This design was run with a modified .lib file in place of the original IHP SG13G2 PDK's. Gate delays, capacitances and power were changed (see the excerpt below), so these are not the results of the original IHP SG13G2. The PDK's .lef, .gds and wire RC files are unchanged.

### config.mk
export PLATFORM = ihp-sg13g2
export DESIGN_NAME = crc_arbiter
export DESIGN_NICKNAME = d
export VERILOG_FILES = /design/src/rtl/crc_arbiter.sv
export SDC_FILE = /design/constraint.sdc
export NUM_CORES = 1
export LEC_CHECK = 0
export BUFFER_PORTS_ARGS = -buffer_cell sg13g2_buf_2
export CORE_MARGIN = 20
export CORE_UTILIZATION = 43
export CTS_BUF_LIST = sg13g2_buf_16
export CTS_CLUSTER_SIZE = 4
export DETAILED_ROUTE_END_ITERATION = 6
export GPL_TIMING_DRIVEN = 0
export LIB_FILES = /design/modified/sg13g2_stdcell_typ_1p20V_25C.lib
export PLACE_DENSITY = 0.75
export SLEW_MARGIN = 10
export SYNTH_ARGS = -nofsm -noshare
export SYNTH_HDL_FRONTEND = slang
export SYNTH_SLANG_ARGS = --single-unit
### constraint.sdc
create_clock -name clk -period 1.3 [get_ports clk]
set_input_delay 0.195 -clock clk [delete_from_list [all_inputs] [get_ports clk]]
set_output_delay 0.195 -clock clk [all_outputs]
set_load 0.01 [all_outputs]
### src/rtl/crc_arbiter.sv
// Two-requester round-robin front end for a shared CRC engine: grants one frame at a
// time, streams its words into the engine and presents the captured checksum and length.
module crc_arbiter #(
    parameter int DATA_WIDTH = 16,
    parameter int CRC_WIDTH  = 8
) (
    input  logic                  clk,
    input  logic                  reset_n,
    input  logic [1:0]            req_valid,
    input  logic [DATA_WIDTH-1:0] req_data0,
    input  logic [DATA_WIDTH-1:0] req_data1,
    input  logic [1:0]            req_last,
    output logic [1:0]            req_ready,
    output logic                  crc_clr,
    output logic                  crc_en,
    output logic [DATA_WIDTH-1:0] crc_data,
    input  logic [CRC_WIDTH-1:0]  crc_result,
    output logic                  res_valid,
    input  logic                  res_ready,
    output logic                  res_id,
    output logic [CRC_WIDTH-1:0]  res_crc,
    output logic [7:0]            res_len
);

    typedef enum logic [2:0] {IDLE, CLR, STREAM, WAIT, RESULT} state_t;

    state_t                state, state_next;
    logic                  grant, grant_next;
    logic                  last_grant;
    logic [7:0]            count;
    logic                  sel_valid, sel_last, accept;
    logic [DATA_WIDTH-1:0] sel_data;

    assign sel_valid = grant ? req_valid[1] : req_valid[0];
    assign sel_last  = grant ? req_last[1]  : req_last[0];
    assign sel_data  = grant ? req_data1    : req_data0;

    always_comb begin
        state_next = state;
        grant_next = grant;
        req_ready  = 2'b00;
        crc_clr    = 1'b0;
        crc_en     = 1'b0;
        crc_data   = '0;
        res_valid  = 1'b0;
        accept     = 1'b0;
        case (state)
            IDLE: begin
                // On contention the requester not served last wins; otherwise whoever asks.
                if (|req_valid) begin
                    grant_next = (req_valid == 2'b11) ? ~last_grant : req_valid[1];
                    state_next = CLR;
                end
            end
            CLR: begin
                crc_clr    = 1'b1;
                state_next = STREAM;
            end
            STREAM: begin
                req_ready = grant ? 2'b10 : 2'b01;
                crc_en    = sel_valid;
                crc_data  = sel_data;
                accept    = sel_valid;
                if (sel_valid && sel_last) begin
                    state_next = WAIT;
                end
            end
            WAIT: begin
                state_next = RESULT;
            end
            RESULT: begin
                res_valid = 1'b1;
                if (res_ready) begin
                    state_next = IDLE;
                end
            end
            default: begin
                state_next = IDLE;
            end
        endcase
    end

    // The engine checksum settles during WAIT, so the result is captured on leaving it.
    always_ff @(posedge clk or negedge reset_n) begin
        if (!reset_n) begin
            state      <= IDLE;
            grant      <= 1'b0;
            last_grant <= 1'b1;
            count      <= 8'd0;
            res_id     <= 1'b0;
            res_crc    <= '0;
            res_len    <= 8'd0;
        end else begin
            state <= state_next;
            grant <= grant_next;
            if (state == CLR) begin
                count <= 8'd0;
            end else if (accept && (count != 8'hFF)) begin
                count <= count + 8'd1;
            end
            if (state == WAIT) begin
                res_crc <= crc_result;
                res_len <= count;
                res_id  <= grant;
            end
            if ((state == RESULT) && res_ready) begin
                last_grant <= grant;
            end
        end
    end

endmodule

### ihp-sg13g2_excerpts/config.mk
# From ihp-sg13g2/config.mk (excerpt)
# A value set with ?= is a default, which the design's own settings replace.
export DONT_USE_CELLS += \
sg13g2_lgcp_1 \
sg13g2_sighold \
sg13g2_slgcp_1 \
sg13g2_dfrbp_2
export IO_PLACER_V ?= Metal2
export IO_PLACER_H ?= Metal3
export MIN_ROUTING_LAYER    ?= Metal2
export MAX_ROUTING_LAYER    ?= Metal5
### ihp-sg13g2_excerpts/tech.lef
# From ihp-sg13g2/lef/sg13g2_tech.lef (excerpt)
LAYER Metal2
  TYPE ROUTING ;
  DIRECTION VERTICAL ;
  PITCH 0.48 ;
  WIDTH 0.20 ;
END Metal2
LAYER Metal3
  TYPE ROUTING ;
  DIRECTION HORIZONTAL ;
  PITCH 0.42 ;
  WIDTH 0.20 ;
END Metal3
LAYER Metal4
  TYPE ROUTING ;
  DIRECTION VERTICAL ;
  PITCH 0.48 ;
  WIDTH 0.20 ;
END Metal4
LAYER Metal5
  TYPE ROUTING ;
  DIRECTION HORIZONTAL ;
  PITCH 0.42 ;
  WIDTH 0.20 ;
END Metal5
# From ihp-sg13g2/lef/sg13g2_stdcell.lef (excerpt)
SITE CoreSite
  CLASS CORE ;
  SIZE 0.48 BY 3.78 ;
END CoreSite
### ihp-sg13g2_excerpts/setRC.tcl
# From ihp-sg13g2/setRC.tcl (excerpt)
# kohm/um and pF/um, for estimates until the routed wires are extracted.
set_layer_rc -layer Metal2 -resistance 2.53519E-03 -capacitance 1.69121E-04
set_layer_rc -layer Metal3 -resistance 1.54329E-03 -capacitance 1.82832E-04
set_layer_rc -layer Metal4 -resistance 6.31424E-04 -capacitance 1.66454E-04
set_layer_rc -layer Metal5 -resistance 6.84051E-04 -capacitance 8.57431E-05
set_wire_rc -signal -resistance 2.07259E-03 -capacitance 1.73072E-04
set_wire_rc -clock -resistance 2.48603E-03 -capacitance 1.44812E-04
### ihp-sg13g2_excerpts/modified/cells.lib
/* Modified .lib (not the original IHP SG13G2 values) */
/* Excerpt of the modified library that the flow read. It holds, for a selection of cell families,
   the type with the most total area after synthesis (run 1). It also covers part of the worst setup
   path after layout (run 1). Some of that path's arcs have their delay table, with only the index
   points near the path's slews and loads. Further tables are examples, with their first few index
   points only. Other cells, attributes and tables are omitted. */
/* /design/modified/sg13g2_stdcell_typ_1p20V_25C.lib (modified) */
library (sg13g2_stdcell_typ_1p20V_25C) {
  delay_model : table_lookup;
  capacitive_load_unit (1,pf);
  leakage_power_unit : "1pW";
  time_unit : "1ns";
  voltage_unit : "1V";
  input_threshold_pct_fall : 50;
  input_threshold_pct_rise : 50;
  nom_voltage : 1.2;
  output_threshold_pct_fall : 50;
  output_threshold_pct_rise : 50;
  slew_lower_threshold_pct_fall : 20;
  slew_lower_threshold_pct_rise : 20;
  slew_upper_threshold_pct_fall : 80;
  slew_upper_threshold_pct_rise : 80;
  power_lut_template (POWER_7x7ds1) {
    variable_1 : input_transition_time;
    variable_2 : total_output_net_capacitance;
  }
  lu_table_template (TIMING_DELAY_7x7ds1) {
    variable_1 : input_net_transition;
    variable_2 : total_output_net_capacitance;
  }
  power_lut_template (passive_POWER_7x1ds1) {
    variable_1 : input_transition_time;
  }
  cell (sg13g2_a21oi_1) {
    area : 9.072;
    cell_leakage_power : 186.598;
    pin (Y) {
      direction : "output";
      function : "!((A1*A2)+B1)";
      internal_power () {
        related_pin : "B1";
        rise_power (POWER_7x7ds1) {
          index_1 ("0.0186, 0.0966, 0.174");
          index_2 ("0.001, 0.0234");
          values ( \
            "0.00200635, 0.00240666", \
            "0.00195317, 0.00218401", \
            "0.00209094, 0.00211552" \
          );
        }
      }
    }
    pin (A1) {
      direction : "input";
      capacitance : 0.00379754;
      rise_capacitance : 0.00376226;
      fall_capacitance : 0.00383282;
    }
    pin (A2) {
      direction : "input";
      capacitance : 0.00384236;
      rise_capacitance : 0.00390073;
      fall_capacitance : 0.00378398;
    }
    pin (B1) {
      direction : "input";
      capacitance : 0.00362665;
      rise_capacitance : 0.00371549;
      fall_capacitance : 0.00353782;
    }
  }
  cell (sg13g2_a21oi_2) {
    area : 14.5152;
    pin (Y) {
      direction : "output";
      function : "!((A1*A2)+B1)";
      timing () {
        related_pin : "A1";
        timing_sense : negative_unate;
        timing_type : combinational;
        cell_fall (TIMING_DELAY_7x7ds1) {
          index_1 ("0.0186, 0.0966");
          index_2 ("0.001, 0.0468, 0.078");
          values ( \
            "0.0378992, 0.14031, 0.207716", \
            "0.0669101, 0.184443, 0.252333" \
          );
        }
      }
    }
    pin (A1) {
      direction : "input";
      capacitance : 0.00732443;
      rise_capacitance : 0.00725522;
      fall_capacitance : 0.00739363;
    }
    pin (A2) {
      direction : "input";
      capacitance : 0.00766115;
      rise_capacitance : 0.00777591;
      fall_capacitance : 0.00754639;
    }
    pin (B1) {
      direction : "input";
      capacitance : 0.00710654;
      rise_capacitance : 0.00728488;
      fall_capacitance : 0.00692819;
    }
  }
  cell (sg13g2_and2_1) {
    area : 9.072;
    cell_leakage_power : 233.937;
    pin (X) {
      direction : "output";
      function : "(A*B)";
      timing () {
        related_pin : "A";
        timing_sense : positive_unate;
        timing_type : combinational;
        cell_rise (TIMING_DELAY_7x7ds1) {
          index_1 ("0.0186, 0.0966");
          index_2 ("0.001, 0.0234, 0.039");
          values ( \
            "0.0656345, 0.133731, 0.176997", \
            "0.0975023, 0.166563, 0.209753" \
          );
        }
      }
    }
    pin (A) {
      direction : "input";
      capacitance : 0.00249171;
      rise_capacitance : 0.00249348;
      fall_capacitance : 0.00248993;
    }
    pin (B) {
      direction : "input";
      capacitance : 0.0024854;
      rise_capacitance : 0.00253771;
      fall_capacitance : 0.00243309;
    }
  }
  cell (sg13g2_buf_16) {
    area : 45.36;
    pin (X) {
      direction : "output";
      function : "A";
      timing () {
        related_pin : "A";
        timing_sense : positive_unate;
        timing_type : combinational;
        cell_rise (TIMING_DELAY_7x7ds1) {
          index_1 ("0.0186, 0.0966");
          index_2 ("0.001, 0.3744");
          values ( \
            "0.0929095, 0.215704", \
            "0.155393, 0.280168" \
          );
        }
      }
    }
    pin (A) {
      direction : "input";
      capacitance : 0.0197779;
      rise_capacitance : 0.0201095;
      fall_capacitance : 0.0194462;
    }
  }
  cell (sg13g2_buf_4) {
    area : 14.5152;
    cell_leakage_power : 344.101;
    pin (X) {
      direction : "output";
      function : "A";
    }
    pin (A) {
      direction : "input";
      capacitance : 0.00429449;
      rise_capacitance : 0.00447667;
      fall_capacitance : 0.00411233;
    }
  }
  cell (sg13g2_dfrbpq_1) {
    area : 48.9888;
    cell_leakage_power : 857.667;
    pin (Q) {
      direction : "output";
      function : "IQ";
    }
    pin (CLK) {
      direction : "input";
      capacitance : 0.00368367;
      rise_capacitance : 0.00394924;
      fall_capacitance : 0.00337385;
      internal_power () {
        rise_power (passive_POWER_7x1ds1) {
          index_1 ("0.0186, 0.0966");
          values ( \
            "0.0125934, 0.012153" \
          );
        }
      }
    }
    pin (D) {
      direction : "input";
      capacitance : 0.00188809;
      rise_capacitance : 0.00187467;
      fall_capacitance : 0.00190153;
    }
    pin (RESET_B) {
      direction : "input";
      capacitance : 0.00676526;
      rise_capacitance : 0.00677846;
      fall_capacitance : 0.00675425;
    }
    ff (IQ,IQN) {
      clear : "RESET_B'";
      clocked_on : "CLK";
      next_state : "D";
    }
  }
  cell (sg13g2_dfrbpq_2) {
    area : 50.8032;
    pin (Q) {
      direction : "output";
      function : "IQ";
      timing () {
        related_pin : "CLK";
        timing_sense : non_unate;
        timing_type : rising_edge;
        cell_fall (TIMING_DELAY_7x7ds1) {
          index_1 ("0.0186, 0.0966");
          index_2 ("0.001, 0.0468, 0.078");
          values ( \
            "0.235182, 0.323128, 0.372561", \
            "0.288166, 0.37601, 0.425497" \
          );
        }
      }
    }
    pin (CLK) {
      direction : "input";
      capacitance : 0.00369615;
      rise_capacitance : 0.00396216;
      fall_capacitance : 0.00338579;
    }
    pin (D) {
      direction : "input";
      capacitance : 0.00189296;
      rise_capacitance : 0.00187973;
      fall_capacitance : 0.00190621;
    }
    pin (RESET_B) {
      direction : "input";
      capacitance : 0.00682386;
      rise_capacitance : 0.00683764;
      fall_capacitance : 0.00681238;
    }
    ff (IQ,IQN) {
      clear : "RESET_B'";
      clocked_on : "CLK";
      next_state : "D";
    }
  }
  cell (sg13g2_inv_1) {
    area : 5.4432;
    cell_leakage_power : 115.926;
    pin (Y) {
      direction : "output";
      function : "!(A)";
    }
    pin (A) {
      direction : "input";
      capacitance : 0.00326889;
      rise_capacitance : 0.00332789;
      fall_capacitance : 0.00320991;
    }
  }
  cell (sg13g2_inv_8) {
    area : 18.144;
    pin (Y) {
      direction : "output";
      function : "!(A)";
      timing () {
        related_pin : "A";
        timing_sense : negative_unate;
        timing_type : combinational;
        cell_rise (TIMING_DELAY_7x7ds1) {
          index_1 ("0.0186, 0.0966");
          index_2 ("0.001, 0.1872");
          values ( \
            "0.0230277, 0.119325", \
            "0.0423699, 0.179091" \
          );
        }
      }
    }
    pin (A) {
      direction : "input";
      capacitance : 0.0255938;
      rise_capacitance : 0.0260514;
      fall_capacitance : 0.0251362;
    }
  }
  cell (sg13g2_mux2_1) {
    area : 18.144;
    cell_leakage_power : 322.704;
    pin (X) {
      direction : "output";
      function : "(!S*A0)+(S*A1)";
      timing () {
        related_pin : "A0";
        timing_sense : positive_unate;
        timing_type : combinational;
        cell_rise (TIMING_DELAY_7x7ds1) {
          index_1 ("0.0186, 0.0966");
          index_2 ("0.001, 0.0234, 0.039");
          values ( \
            "0.145416, 0.275401, 0.357105", \
            "0.210783, 0.34138, 0.423261" \
          );
        }
      }
      internal_power () {
        related_pin : "S";
        rise_power (POWER_7x7ds1) {
          index_1 ("0.0186, 0.0966");
          index_2 ("0.001, 0.0234, 0.039");
          values ( \
            "0.00953061, 0.00993024, 0.00995911", \
            "0.0094347, 0.00981407, 0.00987539" \
          );
        }
      }
    }
    pin (A0) {
      direction : "input";
      capacitance : 0.00275274;
      rise_capacitance : 0.00279478;
      fall_capacitance : 0.0027107;
    }
    pin (A1) {
      direction : "input";
      capacitance : 0.00285576;
      rise_capacitance : 0.00289763;
      fall_capacitance : 0.0028139;
    }
    pin (S) {
      direction : "input";
      capacitance : 0.00499981;
      rise_capacitance : 0.00504562;
      fall_capacitance : 0.00495399;
    }
  }
  cell (sg13g2_nand2_1) {
    area : 7.2576;
    cell_leakage_power : 149.492;
    pin (Y) {
      direction : "output";
      function : "!(A*B)";
      timing () {
        related_pin : "A";
        timing_sense : negative_unate;
        timing_type : combinational;
        cell_rise (TIMING_DELAY_7x7ds1) {
          index_1 ("0.0186, 0.0966");
          index_2 ("0.001, 0.0234");
          values ( \
            "0.0236267, 0.0903347", \
            "0.0454538, 0.134694" \
          );
        }
      }
    }
    pin (A) {
      direction : "input";
      capacitance : 0.00265506;
      rise_capacitance : 0.00269343;
      fall_capacitance : 0.00261668;
    }
    pin (B) {
      direction : "input";
      capacitance : 0.00273987;
      rise_capacitance : 0.00284835;
      fall_capacitance : 0.00263138;
    }
  }
  cell (sg13g2_nor2_1) {
    area : 7.2576;
    cell_leakage_power : 102.825;
    pin (Y) {
      direction : "output";
      function : "!(A+B)";
    }
    pin (A) {
      direction : "input";
      capacitance : 0.00389207;
      rise_capacitance : 0.00385559;
      fall_capacitance : 0.00392855;
    }
    pin (B) {
      direction : "input";
      capacitance : 0.0037364;
      rise_capacitance : 0.00383075;
      fall_capacitance : 0.00364204;
    }
  }
  cell (sg13g2_nor2_2) {
    area : 10.8864;
    pin (Y) {
      direction : "output";
      function : "!(A+B)";
      timing () {
        related_pin : "A";
        timing_sense : negative_unate;
        timing_type : combinational;
        cell_rise (TIMING_DELAY_7x7ds1) {
          index_1 ("0.0186, 0.0966");
          index_2 ("0.001, 0.0234, 0.039");
          values ( \
            "0.0579101, 0.156118, 0.222793", \
            "0.0922103, 0.20124, 0.269085" \
          );
        }
      }
    }
    pin (A) {
      direction : "input";
      capacitance : 0.00742825;
      rise_capacitance : 0.00736973;
      fall_capacitance : 0.00748677;
    }
    pin (B) {
      direction : "input";
      capacitance : 0.00717353;
      rise_capacitance : 0.00736143;
      fall_capacitance : 0.00698561;
    }
  }
  cell (sg13g2_o21ai_1) {
    area : 9.072;
    cell_leakage_power : 165.898;
    pin (Y) {
      direction : "output";
      function : "!((A1+A2)*B1)";
      timing () {
        related_pin : "A1";
        timing_sense : negative_unate;
        timing_type : combinational;
        cell_rise (TIMING_DELAY_7x7ds1) {
          index_1 ("0.0186, 0.0966");
          index_2 ("0.001, 0.0234");
          values ( \
            "0.082215, 0.275061", \
            "0.117278, 0.314919" \
          );
        }
      }
    }
    pin (A1) {
      direction : "input";
      capacitance : 0.00330412;
      rise_capacitance : 0.0033949;
      fall_capacitance : 0.00321334;
    }
    pin (A2) {
      direction : "input";
      capacitance : 0.00327379;
      rise_capacitance : 0.00345699;
      fall_capacitance : 0.00309059;
    }
    pin (B1) {
      direction : "input";
      capacitance : 0.00314544;
      rise_capacitance : 0.00323363;
      fall_capacitance : 0.00305725;
    }
  }
  cell (sg13g2_or4_1) {
    area : 14.5152;
    cell_leakage_power : 153.895;
    pin (X) {
      direction : "output";
      function : "(A+B+C+D)";
      timing () {
        related_pin : "A";
        timing_sense : positive_unate;
        timing_type : combinational;
        cell_rise (TIMING_DELAY_7x7ds1) {
          index_1 ("0.0186, 0.0966");
          index_2 ("0.001, 0.0234, 0.039");
          values ( \
            "0.126994, 0.257919, 0.340987", \
            "0.207984, 0.338622, 0.421718" \
          );
        }
      }
    }
    pin (A) {
      direction : "input";
      capacitance : 0.00315718;
      rise_capacitance : 0.00317324;
      fall_capacitance : 0.00314111;
    }
    pin (B) {
      direction : "input";
      capacitance : 0.00304652;
      rise_capacitance : 0.00308935;
      fall_capacitance : 0.00300371;
    }
    pin (C) {
      direction : "input";
      capacitance : 0.00300656;
      rise_capacitance : 0.00306875;
      fall_capacitance : 0.00294437;
    }
    pin (D) {
      direction : "input";
      capacitance : 0.00290639;
      rise_capacitance : 0.00303362;
      fall_capacitance : 0.00277917;
    }
  }
}
# results with the modified .lib
## Word-level counts from Yosys, hierarchy flattened

Index checks and enable logic that the tools add are counted.

- $add $sub $neg: 1
- Multiplexer cells: 16
- Bitwise operators: 1
- Reductions and logical operators: 8
- Equal/unequal tests: 9

Operators with widths:

| cell | number |
|---|---|
| 16-bit two-way mux | 2 |
| 8-bit two-way mux | 2 |
| 3-bit one-hot mux with 5 select lines | 1 |
| 3-bit two-way mux | 3 |
| 8-bit by 1-bit adder with 8-bit output, second input constant | 1 |
| 8-bit != test, second input constant | 1 |
| 3-bit by 2-bit equality test with 1-bit output, second input constant | 2 |
| 1-bit two-way mux | 6 |
| 2-bit != test, second input constant | 3 |
| 2-bit two-way mux | 2 |
| 3-bit by 1-bit equality test with 1-bit output, second input constant | 1 |
| 3-bit equality test, second input constant | 1 |
| 1-bit logical AND | 3 |
| 3-bit logical NOT | 1 |
| 3-bit AND reduction | 1 |
| 2-bit equality test, second input constant | 1 |
| 2-bit AND reduction | 1 |
| 2-bit nonzero test | 1 |
| 2-bit OR reduction | 1 |
| 1-bit inverter | 1 |

- Input bits: 47
- Output and inout bits: 38
- Bits in registers: 30
- Word-level logic and storage cells: 42

## Longest topological paths before layout

Gate-level depths: netlist (run 1).

- Depth after elaboration: 5
- Gate-level depth with buffers: 6
- Gate-level depth less buffers: 5

## Worst setup path before layout (run 1)

Ideal clock, no wire load.

- Path type: flip-flop to flip-flop
- Start point: register grant
- End point: register count[3]
- Setup slack: -0.031 ns
- Data arrival time: 1.137 ns
- Clock period less this slack: 1.331 ns
- Buffers on the path: 1
- Stages on the path, launching flop included: 7
- Data required time: 1.107 ns
- Setup time: 0.193 ns
- Cells stage by stage: dfrbpq_1 > mux2_1 > nand3_1 > buf_4 > inv_2 > and4_1 > nor3_2

- Longest elaborated chain between the ends: 4

Ends and longest elaborated chain:

| what | RTL line | RTL |
|---|---|---|
| start, declared | 28 | `logic grant, grant_next;` |
| start signal, assigned | 95 | `grant <= grant_next;` |
| 1-bit two-way mux | 34 | `assign sel_valid = grant ? req_valid[1] : req_valid[0];` |
| 1-bit two-way mux | - |  |
| net crc_en | 15 | `output logic crc_en,` |
| 1-bit logical AND | 98 | `end else if (accept && (count != 8'hFF)) begin` |
| 2-bit nonzero test (no line) | - |  |
| end signal, assigned | 99 | `count <= count + 8'd1;` |
| end, declared | 30 | `logic [7:0] count;` |

The timed path passes the listed nets, and every way through them passes these cells.
A chain may end at the register's enable or synchronous reset.

## Worst setup path in the final report (run 1)

- Start point: register grant
- End point: output port crc_data[10]

- Longest elaborated chain between the ends: 2

Ends and longest elaborated chain:

| what | RTL line | RTL |
|---|---|---|
| 16-bit two-way mux | 36 | `assign sel_data = grant ? req_data1 : req_data0;` |
| 16-bit two-way mux | 47 | `case (state)` |
| end, declared | 16 | `output logic [DATA_WIDTH-1:0] crc_data,` |

Every way passes these cells.

## Cells and area after synthesis (run 1), for the excerpt's cell types

Cells by type:

| library cell | number | total area (um2) |
|---|---|---|
| dfrbpq_1 | 30 | 1,469.7 |
| mux2_1 | 14 | 254.0 |
| a21oi_1 | 21 | 190.5 |
| nor2_1 | 23 | 166.9 |
| and2_1 | 17 | 154.2 |
| o21ai_1 | 15 | 136.1 |
| nand2_1 | 14 | 101.6 |
| inv_1 | 9 | 49.0 |
| buf_4 | 3 | 43.5 |
| or4_1 | 1 | 14.5 |
| other types (14) | 31 | 317.4 |
| all cells | 178 | 2,897.5 |

## Cell delays on the worst setup path of the routed design (run 1)

Extracted parasitics: loads include the wires, and delays are computed at the effective capacitance, not at the whole load.

- Path type: flip-flop to output port
- Launch clock arrival: 0.3006 ns

Arc by arc:

| library cell | arc | edges | wire delay to the input (ns) | slew at the input (ns) | fanout | load (pF) | arc delay (ns) | output arrival (ns) |
|---|---|---|---|---|---|---|---|---|
| dfrbpq_2 | CLK -> Q | rise -> fall | 0.0000 | 0.0389 | 2 | 0.0185 | 0.2824 | 0.5831 |
| buf_8 | A -> X | fall -> fall | 0.0002 | 0.0578 | 2 | 0.0276 | 0.1512 | 0.7345 |
| buf_16 | A -> X | fall -> fall | 0.0005 | 0.0441 | 4 | 0.0533 | 0.1401 | 0.8751 |
| inv_8 | A -> Y | fall -> rise | 0.0014 | 0.0434 | 3 | 0.0471 | 0.0559 | 0.9324 |
| buf_16 | A -> X | rise -> rise | 0.0005 | 0.0483 | 3 | 0.0302 | 0.1263 | 1.0592 |
| buf_16 | A -> X | rise -> rise | 0.0004 | 0.0376 | 8 | 0.0610 | 0.1277 | 1.1873 |
| a21oi_2 | A1 -> Y | rise -> fall | 0.0004 | 0.0481 | 1 | 0.0162 | 0.0847 | 1.2724 |
| nor2_2 | A -> Y | fall -> rise | 0.0003 | 0.0708 | 1 | 0.0131 | 0.1375 | 1.4103 |
| buf_2 | A -> X | rise -> rise | 0.0002 | 0.1187 | 1 | 0.0154 | 0.2039 | 1.6145 |

- Data arrival time: 1.6148 ns
- Data required time: 1.1050 ns
- Setup slack: -0.5098 ns

# results with the modified .lib
==> flow_metrics.py, run 1 <==
metrics = {
    "outcome": {
        "status": "complete, but fails checks",
        "failed_checks": "setup timing",
    },
    "drt": {
        "wl_per_cell_microns": 27.9,
        "final_antenna_net_count": 0,
        "drc_errors": 0,
        "wl_microns": 8540,
        "dr.pass1.iters": 4,
        "vias": 1731,
        "drt-initial-drc-count": 84,
        "via_per_inst": 5.66,
    },
    "finish": {
        "area_growth_pct": 74.7,
        "final_area_sq_um": 5060,
        "fin_nets": 353,
        "layout-drive-gt1-share_pct": 53.3,
        "num_antenna_cells": 0,
        "final_cell_count_no_fill": 306,
        "fillers": 227,
    },
    "global_routing": {
        "grt_util_metal3_pct": 10.6,
        "grt_start_max_net_pins": 9,
        "grt_usage_pct": 7.41,
        "grt_use_metal4_pct": 0,
        "grt_pass1_wl_microns": 11600,
        "grt_pass1_vias": 1668,
        "grt-ovfl-total": 0,
        "busiest_layer": "Metal2",
        "grtUsagemetal2_pct": 20.3,
        "antenna_found_initial": 0,
    },
    "timing": {
        "hold_viol": 0,
        "finalMaxSlewViolations": 0,
        "tightest_slew_ns": 0.467,
        "period_share_pct": 139,
        "setup_viol": 50,
        "fmax_mhz": 553,
        "slew_headroom_pct": 81.4,
        "period_needed_ns": 1.81,
        "rsz0062_at_grt": "true",
        "setup_ws_ns": -0.510,
        "clock_skew_ns": 0.00478,
        "drv_fanout": 0,
    },
    "setup_path": {
        "cp_num_buf_inv": 6,
        "path_common_cell": "buf_16",
        "critPathCaptureType": "output port",
        "critPathMaxFanout": 8,
        "arrival_ns": 1.61,
        "rr_worst_depth": 7,
        "cp.required_ns": 1.11,
        "critical_path.top_delay_family": "buffers and inverters",
        "cp-start-kind": "flop",
        "r2r-end": "res_crc[1]$_DFFE_PN0P_",
        "rr_startpoint": "state[2]$_DFFE_PN0P_",
        "worstSetupPathType": "reg2out",
        "cpMaxStageDelayCell": "dfrbpq_2",
        "r2r_slack_ns": -0.33,
        "crit_chain": "buf_8 > buf_16 > inv_8 > buf_16 > buf_16 > a21oi_2 > nor2_2 > buf_2",
        "cp_slowest_stage_delay_ns": 0.28,
    },
    "cts": {
        "clock_path_buffers": 2,
        "clock_tree.root_cell": "buf_16",
        "worstSkewPairLatency_ns": 0.30,
        "htreeDepth": 3,
        "clock_sinks": 30,
        "clk_pin_slew_ns": 0.04,
        "cts_tree": "built",
        "numCtsBuffers": 9,
    },
    "place": {
        "gp_congestion": 0.551,
        "hpwl_microns": 5610,
        "dp_cells": 274,
        "placed_cell_area_sq_um": 3760,
        "portBuffers": 84,
    },
    "logic_synthesis": {
        "netlist_top_cells_count": "30 x dfrbpq_1, 23 x nor2_1, 21 x a21oi_1, 17 x and2_1, 15 x o21ai_1",
        "synth_fp_nets": 225,
        "yosysTopAreaCell": "dfrbpq_1",
        "yosysMostFrequentCell": "dfrbpq_1",
        "synth_seq_cells": 30,
        "ys_seq_area_share_pct": 50.7,
        "mappedNetlistArea_sq_um": 2900,
        "synth_ff_type": "dfrbpq_1",
        "avgSynthCellArea_sq_um": 16.3,
        "yosysTopAreaCellShare_pct": 50.7,
        "synthCells": 178,
        "synth_area_leaders": "dfrbpq_1 51%, mux2_1 8.8%, a21oi_1 6.6%",
        "yosys_warnings": 1,
        "yosys.cell_types.count": 24,
    },
    "die": {
        "n_tap_cell": 0,
        "die_height_microns": 122,
        "core_area_sq_um": 6480,
        "rows": 21,
        "ios": 85,
        "dieArea_sq_um": 14900,
        "initial_core_util_pct": 44.7,
        "fp.dieW_microns": 122,
    },
    "worst_hold_path": {
        "worstHoldEndpoint": "state[2]$_DFFE_PN0P_",
        "hold_depth": 2,
        "hold_class": "in2reg",
        "min_from": "res_ready",
    },
    "flow_run": {
        "maxCapViolations": 0,
    },
    "power_and_ir_drop": {
        "power_density_nw_per_um2": 1150,
        "irDropWorstVdd_mv": 14.7,
        "p_leak_nw": 240,
    },
}
-- sequential cells by signal (all words and copies together) (netlist names) --
register and cells:
res_len 8, grant 1, res_id 1, count 8, last_grant 1, state 3, res_crc 8
-- metal layers --
layer / routed length [microns] / up-vias
Metal5: 0 / -
Metal4: 251 / 0
Metal3: 3230 / 39
Metal2: 5050 / 803
Metal1: - / 889
-- final cells by class --
| cell class | instances | area (sq um) | share of cell area, % |
|---|---|---|---|
| flip-flops and latches | 30 | 1480 | 29.2 |
| repair buffers | 118 | 1410 | 27.8 |
| clock buffers | 9 | 408 | 8.06 |
| clock inverters | 2 | 10.9 | 0.215 |
| plain buffers | 8 | 245 | 4.84 |
| multi-input cells | 128 | 1430 | 28.2 |
| inverters | 11 | 85.3 | 1.68 |
-- report_power, final --
part / switching, W / internal [W]
logic: 0.00113 / 0.00135
clock network: 0.000391 / 0.000951
registers: 0.000126 / 0.00189
-- worst max path at each step --
stage                                    start                    to  slack (ns)  cells past startpoint
final                        grant$_DFFE_PN0P_          crc_data[10]       -0.51                      8
after global routing         grant$_DFFE_PN0P_          crc_data[10]       -0.56                      8
after CTS                 state[2]$_DFFE_PN0P_           crc_data[5]       -0.53                      8
after detailed placement  state[2]$_DFFE_PN0P_           crc_data[5]       -0.93                      8
after global placement       grant$_DFFE_PN0P_           crc_data[5]       -0.31                      6
after floorplan              grant$_DFFE_PN0P_  count[4]$_DFFE_PN0P_       -0.03                      5
-- repair_timing --
| item | in CTS | in global routing |
|---|---|---|
| hold buffers | 0 | 0 |
| setup buffers | 19 | 5 |
| endpoints found under the setup margin | 63 | 51 |
| endpoints found under the hold margin | 0 | 0 |
| gates resized for setup | 71 | 34 |
| cloned | 0 | 0 |
| pin swaps | 9 | 9 |
-- layout by cell type, fill, tap and decap left out, types with 3 or more instances in the layout --
cell	instances
nand4_1	3
nor2_2	15
nand2_1	11
a21oi_2	13
o21ai_1	15
and2_1	17
nand3_1	5
nand2_2	4
and4_1	3
nor3_2	3
buf_1	16
buf_8	9
mux2_1	14
buf_2	88
a21oi_1	8
buf_16	20
dfrbpq_2	4
dfrbpq_1	26
nor2_1	8
inv_1	9
-- per-stage QoR --
stage	hold WS (ns)	setup TNS, ns	total power (W)	utilization, %	setup WS [ns]
floorplan	0.309	-0.0444	0.00276	-	-0.0257
global placement	0.376	-7.53	0.00326	56.6	-0.314
detailed placement	0.382	-27.09	0.00334	58.0	-0.934
CTS	0.127	-15.37	0.00559	75.2	-0.527
global route	0.176	-18.52	0.00605	78.2	-0.561
finish	0.184	-15.54	0.00584	78.2	-0.510
-- kinds of logic after synthesis --
group / count (synthesis) / share of synthesized area [%]
AO/OA/AOI/OAI: 38 / 12.0
buffers and inverters: 20 / 5.39
flip-flops: 30 / 50.7
multiplexers: 14 / 8.77
AND/OR/NAND/NOR: 76 / 23.1
(Power assumes the default switching activity.)
==> run 2, diff against run 1 <==
Settings changed: RECOVER_POWER set to 100.
# results with the modified .lib
==> run 2 against run 1 <==
  * Critical path depth did not move
  * Register-to-register slack barely moved
  * The run still ends with setup timing unresolved
  * Critical path type unchanged
  * Flip-flop and latch count did not move
  * Global-route usage did not move
  * Cell count did not move
  * Clock-buffer cell count did not move
  * Fmax rose by 0.59%
  * Cell area fell by 0.65%
==> flow_metrics.py, run 2 (same netlist as run 1, synthesis figures left out) <==
metrics = {
    "power_and_ir_drop": {
        "clkPwrFrac_pct": 23.1,
        "p_leak_nw": 240,
        "comb_power_share_pct": 42.3,
        "p_int_w": 0.00416,
        "irDropWorstVdd_mv": 14.7,
        "net-switching-power_w": 0.00164,
        "power_density_nw_per_um2": 1150,
        "seq_power_share_pct": 34.6,
        "swShare_pct": 28.3,
    },
    "die": {
        "fp.dieW_microns": 122,
        "ios": 85,
        "n_tap_cell": 0,
        "die_height_microns": 122,
        "rows": 21,
        "dieArea_sq_um": 14900,
        "initial_core_util_pct": 44.7,
        "core_area_sq_um": 6480,
    },
    "setup_path": {
        "critPathCapture": "crc_data[10]",
        "rr_worst_depth": 7,
        "crit_chain": "buf_8 > buf_16 > inv_8 > buf_16 > buf_16 > a21oi_2 > nor2_2 > buf_2",
        "critPathMaxFanout": 8,
        "cp_num_buf_inv": 6,
        "r2r_slack_ns": -0.32,
        "rr_startpoint": "state[2]$_DFFE_PN0P_",
        "cp.required_ns": 1.11,
        "cpMaxStageDelayCell": "dfrbpq_2",
        "critical_path_cell_count": 8,
        "cp_slowest_stage_delay_ns": 0.28,
        "r2r-end": "res_crc[1]$_DFFE_PN0P_",
        "critical_path.top_delay_family": "buffers and inverters",
        "critPathCaptureType": "output port",
        "cp-start-kind": "flop",
        "arrival_ns": 1.60,
        "path_common_cell": "buf_16",
        "worstSetupPathType": "reg2out",
        "crit_start": "grant$_DFFE_PN0P_",
    },
    "global_routing": {
        "grt_pass1_wl_microns": 11600,
        "grt_pass1_vias": 1668,
        "grt_start_max_net_pins": 9,
        "grt-ovfl-total": 0,
        "antenna_found_initial": 0,
        "grt_usage_pct": 7.41,
    },
    "cts": {
        "clk_pin_slew_ns": 0.04,
        "clock_path_buffers": 2,
        "clock_sinks": 30,
        "worstSkewPairLatency_ns": 0.30,
        "numCtsBuffers": 9,
        "clock_tree.root_cell": "buf_16",
        "htreeDepth": 3,
        "cts_tree": "built",
    },
    "timing": {
        "setup_ws_ns": -0.499,
        "finalMaxSlewViolations": 0,
        "period_needed_ns": 1.80,
        "slew_headroom_pct": 82.1,
        "setup-tns-final_ns": -15.36,
        "clock_skew_ns": 0.00510,
        "rsz0062_at_grt": "true",
        "holdWs_ns": 0.188,
        "fmax_mhz": 556,
        "period_share_pct": 138,
        "tightest_slew_ns": 0.449,
        "drv_fanout": 0,
        "setup_viol": 50,
        "hold_viol": 0,
    },
    "finish": {
        "layout-drive-gt1-share_pct": 47.4,
        "num_antenna_cells": 0,
        "area_growth_pct": 73.6,
        "final_cell_mix": "70 x buf_2, 34 x buf_1, 26 x dfrbpq_1",
        "fin_util_pct": 77.6,
        "fillers": 237,
        "top_regs": "count: 8 flops, res_crc: 8 flops, res_len: 8 flops",
        "final_common_cell": "buf_2",
        "fin_nets": 353,
        "final_cell_count_no_fill": 306,
    },
    "drt": {
        "wl_microns": 8460,
        "dr.pass1.iters": 4,
        "wl_per_cell_microns": 27.6,
        "drc_errors": 0,
        "vias": 1735,
        "final_antenna_net_count": 0,
        "via_per_inst": 5.67,
        "drt-initial-drc-count": 91,
    },
    "outcome": {
        "failed_checks": "setup timing",
        "status": "complete, but fails checks",
    },
    "place": {
        "gp_congestion": 0.551,
        "portBuffers": 84,
        "place_ws_ns": -0.934,
        "dp_cells": 274,
        "hpwl_microns": 5610,
    },
    "worst_hold_path": {
        "hold_class": "in2reg",
    },
    "flow_run": {
        "maxCapViolations": 0,
    },
}
## run 2: cell count changes in the layout (fill, tap and decap cells not counted)
cell   before  now
buf_2      88   70
buf_1      16   34
## run 2: stage by stage
step	area, sq um	power, W
6_report	5030	0.00580
5_1_grt	5030	0.00601
4_1_cts	4870	0.00559
3_5_place_dp	3760	0.00334
3_3_place_gp	3670	0.00326
2_1_floorplan	2910	0.00276
## run 2: cell type report
cell class	count	area [sq um]	area share, %
Sequential cell	30	1480	29.4
Buffer	8	245	4.87
Timing Repair Buffer	118	1380	27.4
Clock buffer	9	408	8.12
Clock inverter	2	10.9	0.216
Multi-Input combinational cell	128	1430	28.4
Inverter	11	85.3	1.70
## run 2: metal layers
metal | up-vias | wire length (microns) | GRT usage [%]
Metal1 | 890 | - | -
Metal2 | 802 | 4990 | 20.3
Metal3 | 43 | 3180 | 10.6
Metal4 | 0 | 289 | 0
Metal5 | - | 0 | 0
## run 2: what timing repair did
action | in CTS | in global routing
setup buffers | 19 | 5
pin swaps | 9 | 9
endpoints found under the setup margin | 63 | 51
hold buffers | 0 | 0
resized for setup | 71 | 34
## run 2: power by group through the flow
stage / registers [W] / clock network (W) / logic, W
after floorplan: 0.00202 / 0 / 0.000738
after global placement: 0.00200 / 0 / 0.00126
after detailed placement: 0.00201 / 0 / 0.00134
after CTS: 0.00201 / 0.00135 / 0.00224
after global routing: 0.00203 / 0.00139 / 0.00259
final: 0.00201 / 0.00134 / 0.00245
## run 2: worst min-delay path by stage
stage | end | cells past startpoint | slack (ns) | from
floorplan | state[2]$_DFFE_PN0P_ | 1 | 0.31 | res_ready
global placement | res_len[0]$_DFFE_PN0P_ | 2 | 0.38 | res_len[0]$_DFFE_PN0P_
detailed placement | res_len[6]$_DFFE_PN0P_ | 2 | 0.38 | res_len[6]$_DFFE_PN0P_
CTS | state[2]$_DFFE_PN0P_ | 2 | 0.13 | res_ready
global route | state[2]$_DFFE_PN0P_ | 2 | 0.18 | res_ready
finish | state[2]$_DFFE_PN0P_ | 2 | 0.19 | res_ready
==> run 3, diff against run 2 <==
Settings changed: CORE_ASPECT_RATIO set to 1.5.
# results with the modified .lib
==> run 3 against run 2 <==
  * Largest power group unchanged
  * Clock-buffer cell count is the same
  * First-iteration DRC count grew 70%
  * Cell count grew 2.9%
  * Cell area grew 4.4%
  * The run still ends with setup timing unresolved
  * Critical path depth is the same
  * Wire length grew 5.0%
  * Die area grew 0.91%
==> flow_metrics.py, run 3 (same netlist as run 1, synthesis figures left out) <==
metrics = {
    "outcome": {
        "status": "complete, but fails checks",
        "failed_checks": "setup timing",
    },
    "die": {
        "dieArea_sq_um": 15000,
        "n_tap_cell": 0,
        "die_height_microns": 141,
        "ios": 85,
        "rows": 25,
        "core_area_sq_um": 6310,
        "fp.dieW_microns": 107,
        "initial_core_util_pct": 46.0,
    },
    "timing": {
        "fmax_mhz": 560,
        "setup-tns-final_ns": -17.27,
        "setup_viol": 51,
        "hold_viol": 0,
        "period_needed_ns": 1.79,
        "holdWs_ns": 0.121,
        "setup_ws_ns": -0.486,
        "tightest_slew_ns": 0.465,
        "finalMaxSlewViolations": 0,
        "clock_skew_ns": 0.00552,
        "slew_headroom_pct": 81.4,
        "period_share_pct": 137,
        "rsz0062_at_grt": "true",
        "drv_fanout": 0,
    },
    "finish": {
        "area_growth_pct": 81.2,
        "layout-drive-gt1-share_pct": 47.3,
        "num_antenna_cells": 0,
        "final_area_sq_um": 5250,
        "fillers": 215,
        "fin_nets": 362,
        "final_cell_mix": "67 x buf_2, 38 x buf_1, 26 x dfrbpq_1",
        "top_regs": "count: 8 flops, res_crc: 8 flops, res_len: 8 flops",
        "final_common_cell": "buf_2",
    },
    "drt": {
        "dr.pass1.iters": 4,
        "final_antenna_net_count": 0,
        "drt-initial-drc-count": 155,
        "via_per_inst": 5.65,
        "wl_microns": 8880,
        "wl_per_cell_microns": 28.2,
        "drc_errors": 0,
        "vias": 1780,
    },
    "place": {
        "gp_congestion": 0.594,
        "portBuffers": 84,
        "placed_cell_area_sq_um": 3760,
        "hpwl_microns": 5800,
    },
    "cts": {
        "clock_path_buffers": 2,
        "clock_tree.root_cell": "buf_16",
        "cts_tree": "built",
        "numCtsBuffers": 9,
        "worstSkewPairLatency_ns": 0.30,
        "ctsHoldBuffers": 0,
        "clock_sinks": 30,
        "htreeDepth": 3,
        "clk_pin_slew_ns": 0.04,
    },
    "setup_path": {
        "cp-start-kind": "flop",
        "critPathCaptureType": "output port",
        "cp.required_ns": 1.11,
        "worstSetupPathType": "reg2out",
        "rr_worst_depth": 9,
        "arrival_ns": 1.59,
        "critPathMaxFanout": 8,
    },
    "flow_run": {
        "maxCapViolations": 0,
    },
    "power_and_ir_drop": {
        "swShare_pct": 28.2,
        "irDropWorstVdd_mv": 8.80,
        "comb_power_share_pct": 44.6,
        "p_int_w": 0.00437,
        "power_density_nw_per_um2": 1160,
        "net-switching-power_w": 0.00172,
        "seq_power_share_pct": 33.3,
        "p_leak_nw": 195,
        "clkPwrFrac_pct": 22.2,
    },
    "global_routing": {
        "antenna_found_initial": 0,
        "grt-ovfl-total": 0,
        "grt_usage_pct": 7.49,
        "grt_pass1_vias": 1726,
        "grt_start_max_net_pins": 9,
        "grt_pass1_wl_microns": 11800,
    },
    "worst_hold_path": {
        "hold_class": "in2reg",
        "hold_depth": 2,
    },
}
[run 3: power by group through the flow]
stage / clock, W / sequential [W] / combinational [W]
2_1_floorplan: 0 / 0.00202 / 0.000738
3_3_place_gp: 0 / 0.00200 / 0.00125
3_5_place_dp: 0 / 0.00201 / 0.00133
4_1_cts: 0.00135 / 0.00201 / 0.00219
5_1_grt: 0.00140 / 0.00205 / 0.00287
6_report: 0.00135 / 0.00202 / 0.00271
[run 3: metrics by stage]
stage          utilization [%]  power [W]  cells  worst slack (ns)
2_1_floorplan                -    0.00276    178           -0.0257
3_3_place_gp              58.2    0.00325    262            -0.308
3_5_place_dp              59.7    0.00335    275            -0.855
4_1_cts                   76.9    0.00555    307            -0.484
5_1_grt                   83.3    0.00632    315            -0.549
6_report                  83.3    0.00609    315            -0.486
[run 3: path summary, 6_finish.rpt]
kind                       slack (ns)                endpoint              startpoint
min reg2reg                      0.42  res_len[0]$_DFFE_PN0P_  res_len[0]$_DFFE_PN0P_
min in group asynchronous        0.53       grant$_DFFE_PN0P_                 reset_n
max in group asynchronous        0.04  last_grant$_DFFE_PN1P_                 reset_n
max reg2reg                     -0.41    count[1]$_DFFE_PN0P_    state[2]$_DFFE_PN0P_
max                             -0.49             crc_data[4]       grant$_DFFE_PN0P_
min                              0.12    state[2]$_DFFE_PN0P_               res_ready
[run 3: cell type report]
| class | count | area, sq um | area share, % |
|---|---|---|---|
| clock inverter | 2 | 10.9 | 0.207 |
| buffer | 7 | 252 | 4.80 |
| timing repair buffer | 128 | 1590 | 30.4 |
| clock buffer | 9 | 408 | 7.77 |
| sequential | 30 | 1480 | 28.1 |
| inverter | 11 | 88.9 | 1.69 |
| multi-input combinational | 128 | 1420 | 27.0 |
[run 3: per-layer routing]
| layer | wire, microns | track usage, % | vias to the layer above | part of all wire (%) |
|---|---|---|---|---|
| Metal5 | 0 | 0 | - | 0 |
| Metal4 | 236 | 0 | 0 | 2.7 |
| Metal3 | 3690 | 11.1 | 60 | 42 |
| Metal2 | 4960 | 19.7 | 808 | 56 |
| Metal1 | - | - | 912 | - |
[run 3: timing repair]
item / CTS / global route
setup endpoints to repair: 64 / 54
hold endpoints to repair: 0 / 0
setup buffers: 22 / 9
resized for setup: 74 / 44
pin swaps: 10 / 14
[run 3: worst max-delay path: stages (launching register included)]
cell and delay, ns:
dfrbpq_2 0.29, buf_8 0.16, buf_16 0.14, inv_8 0.06
buf_16 0.14, buf_16 0.13, a21oi_2 0.07, nor2_2 0.10
buf_2 0.19
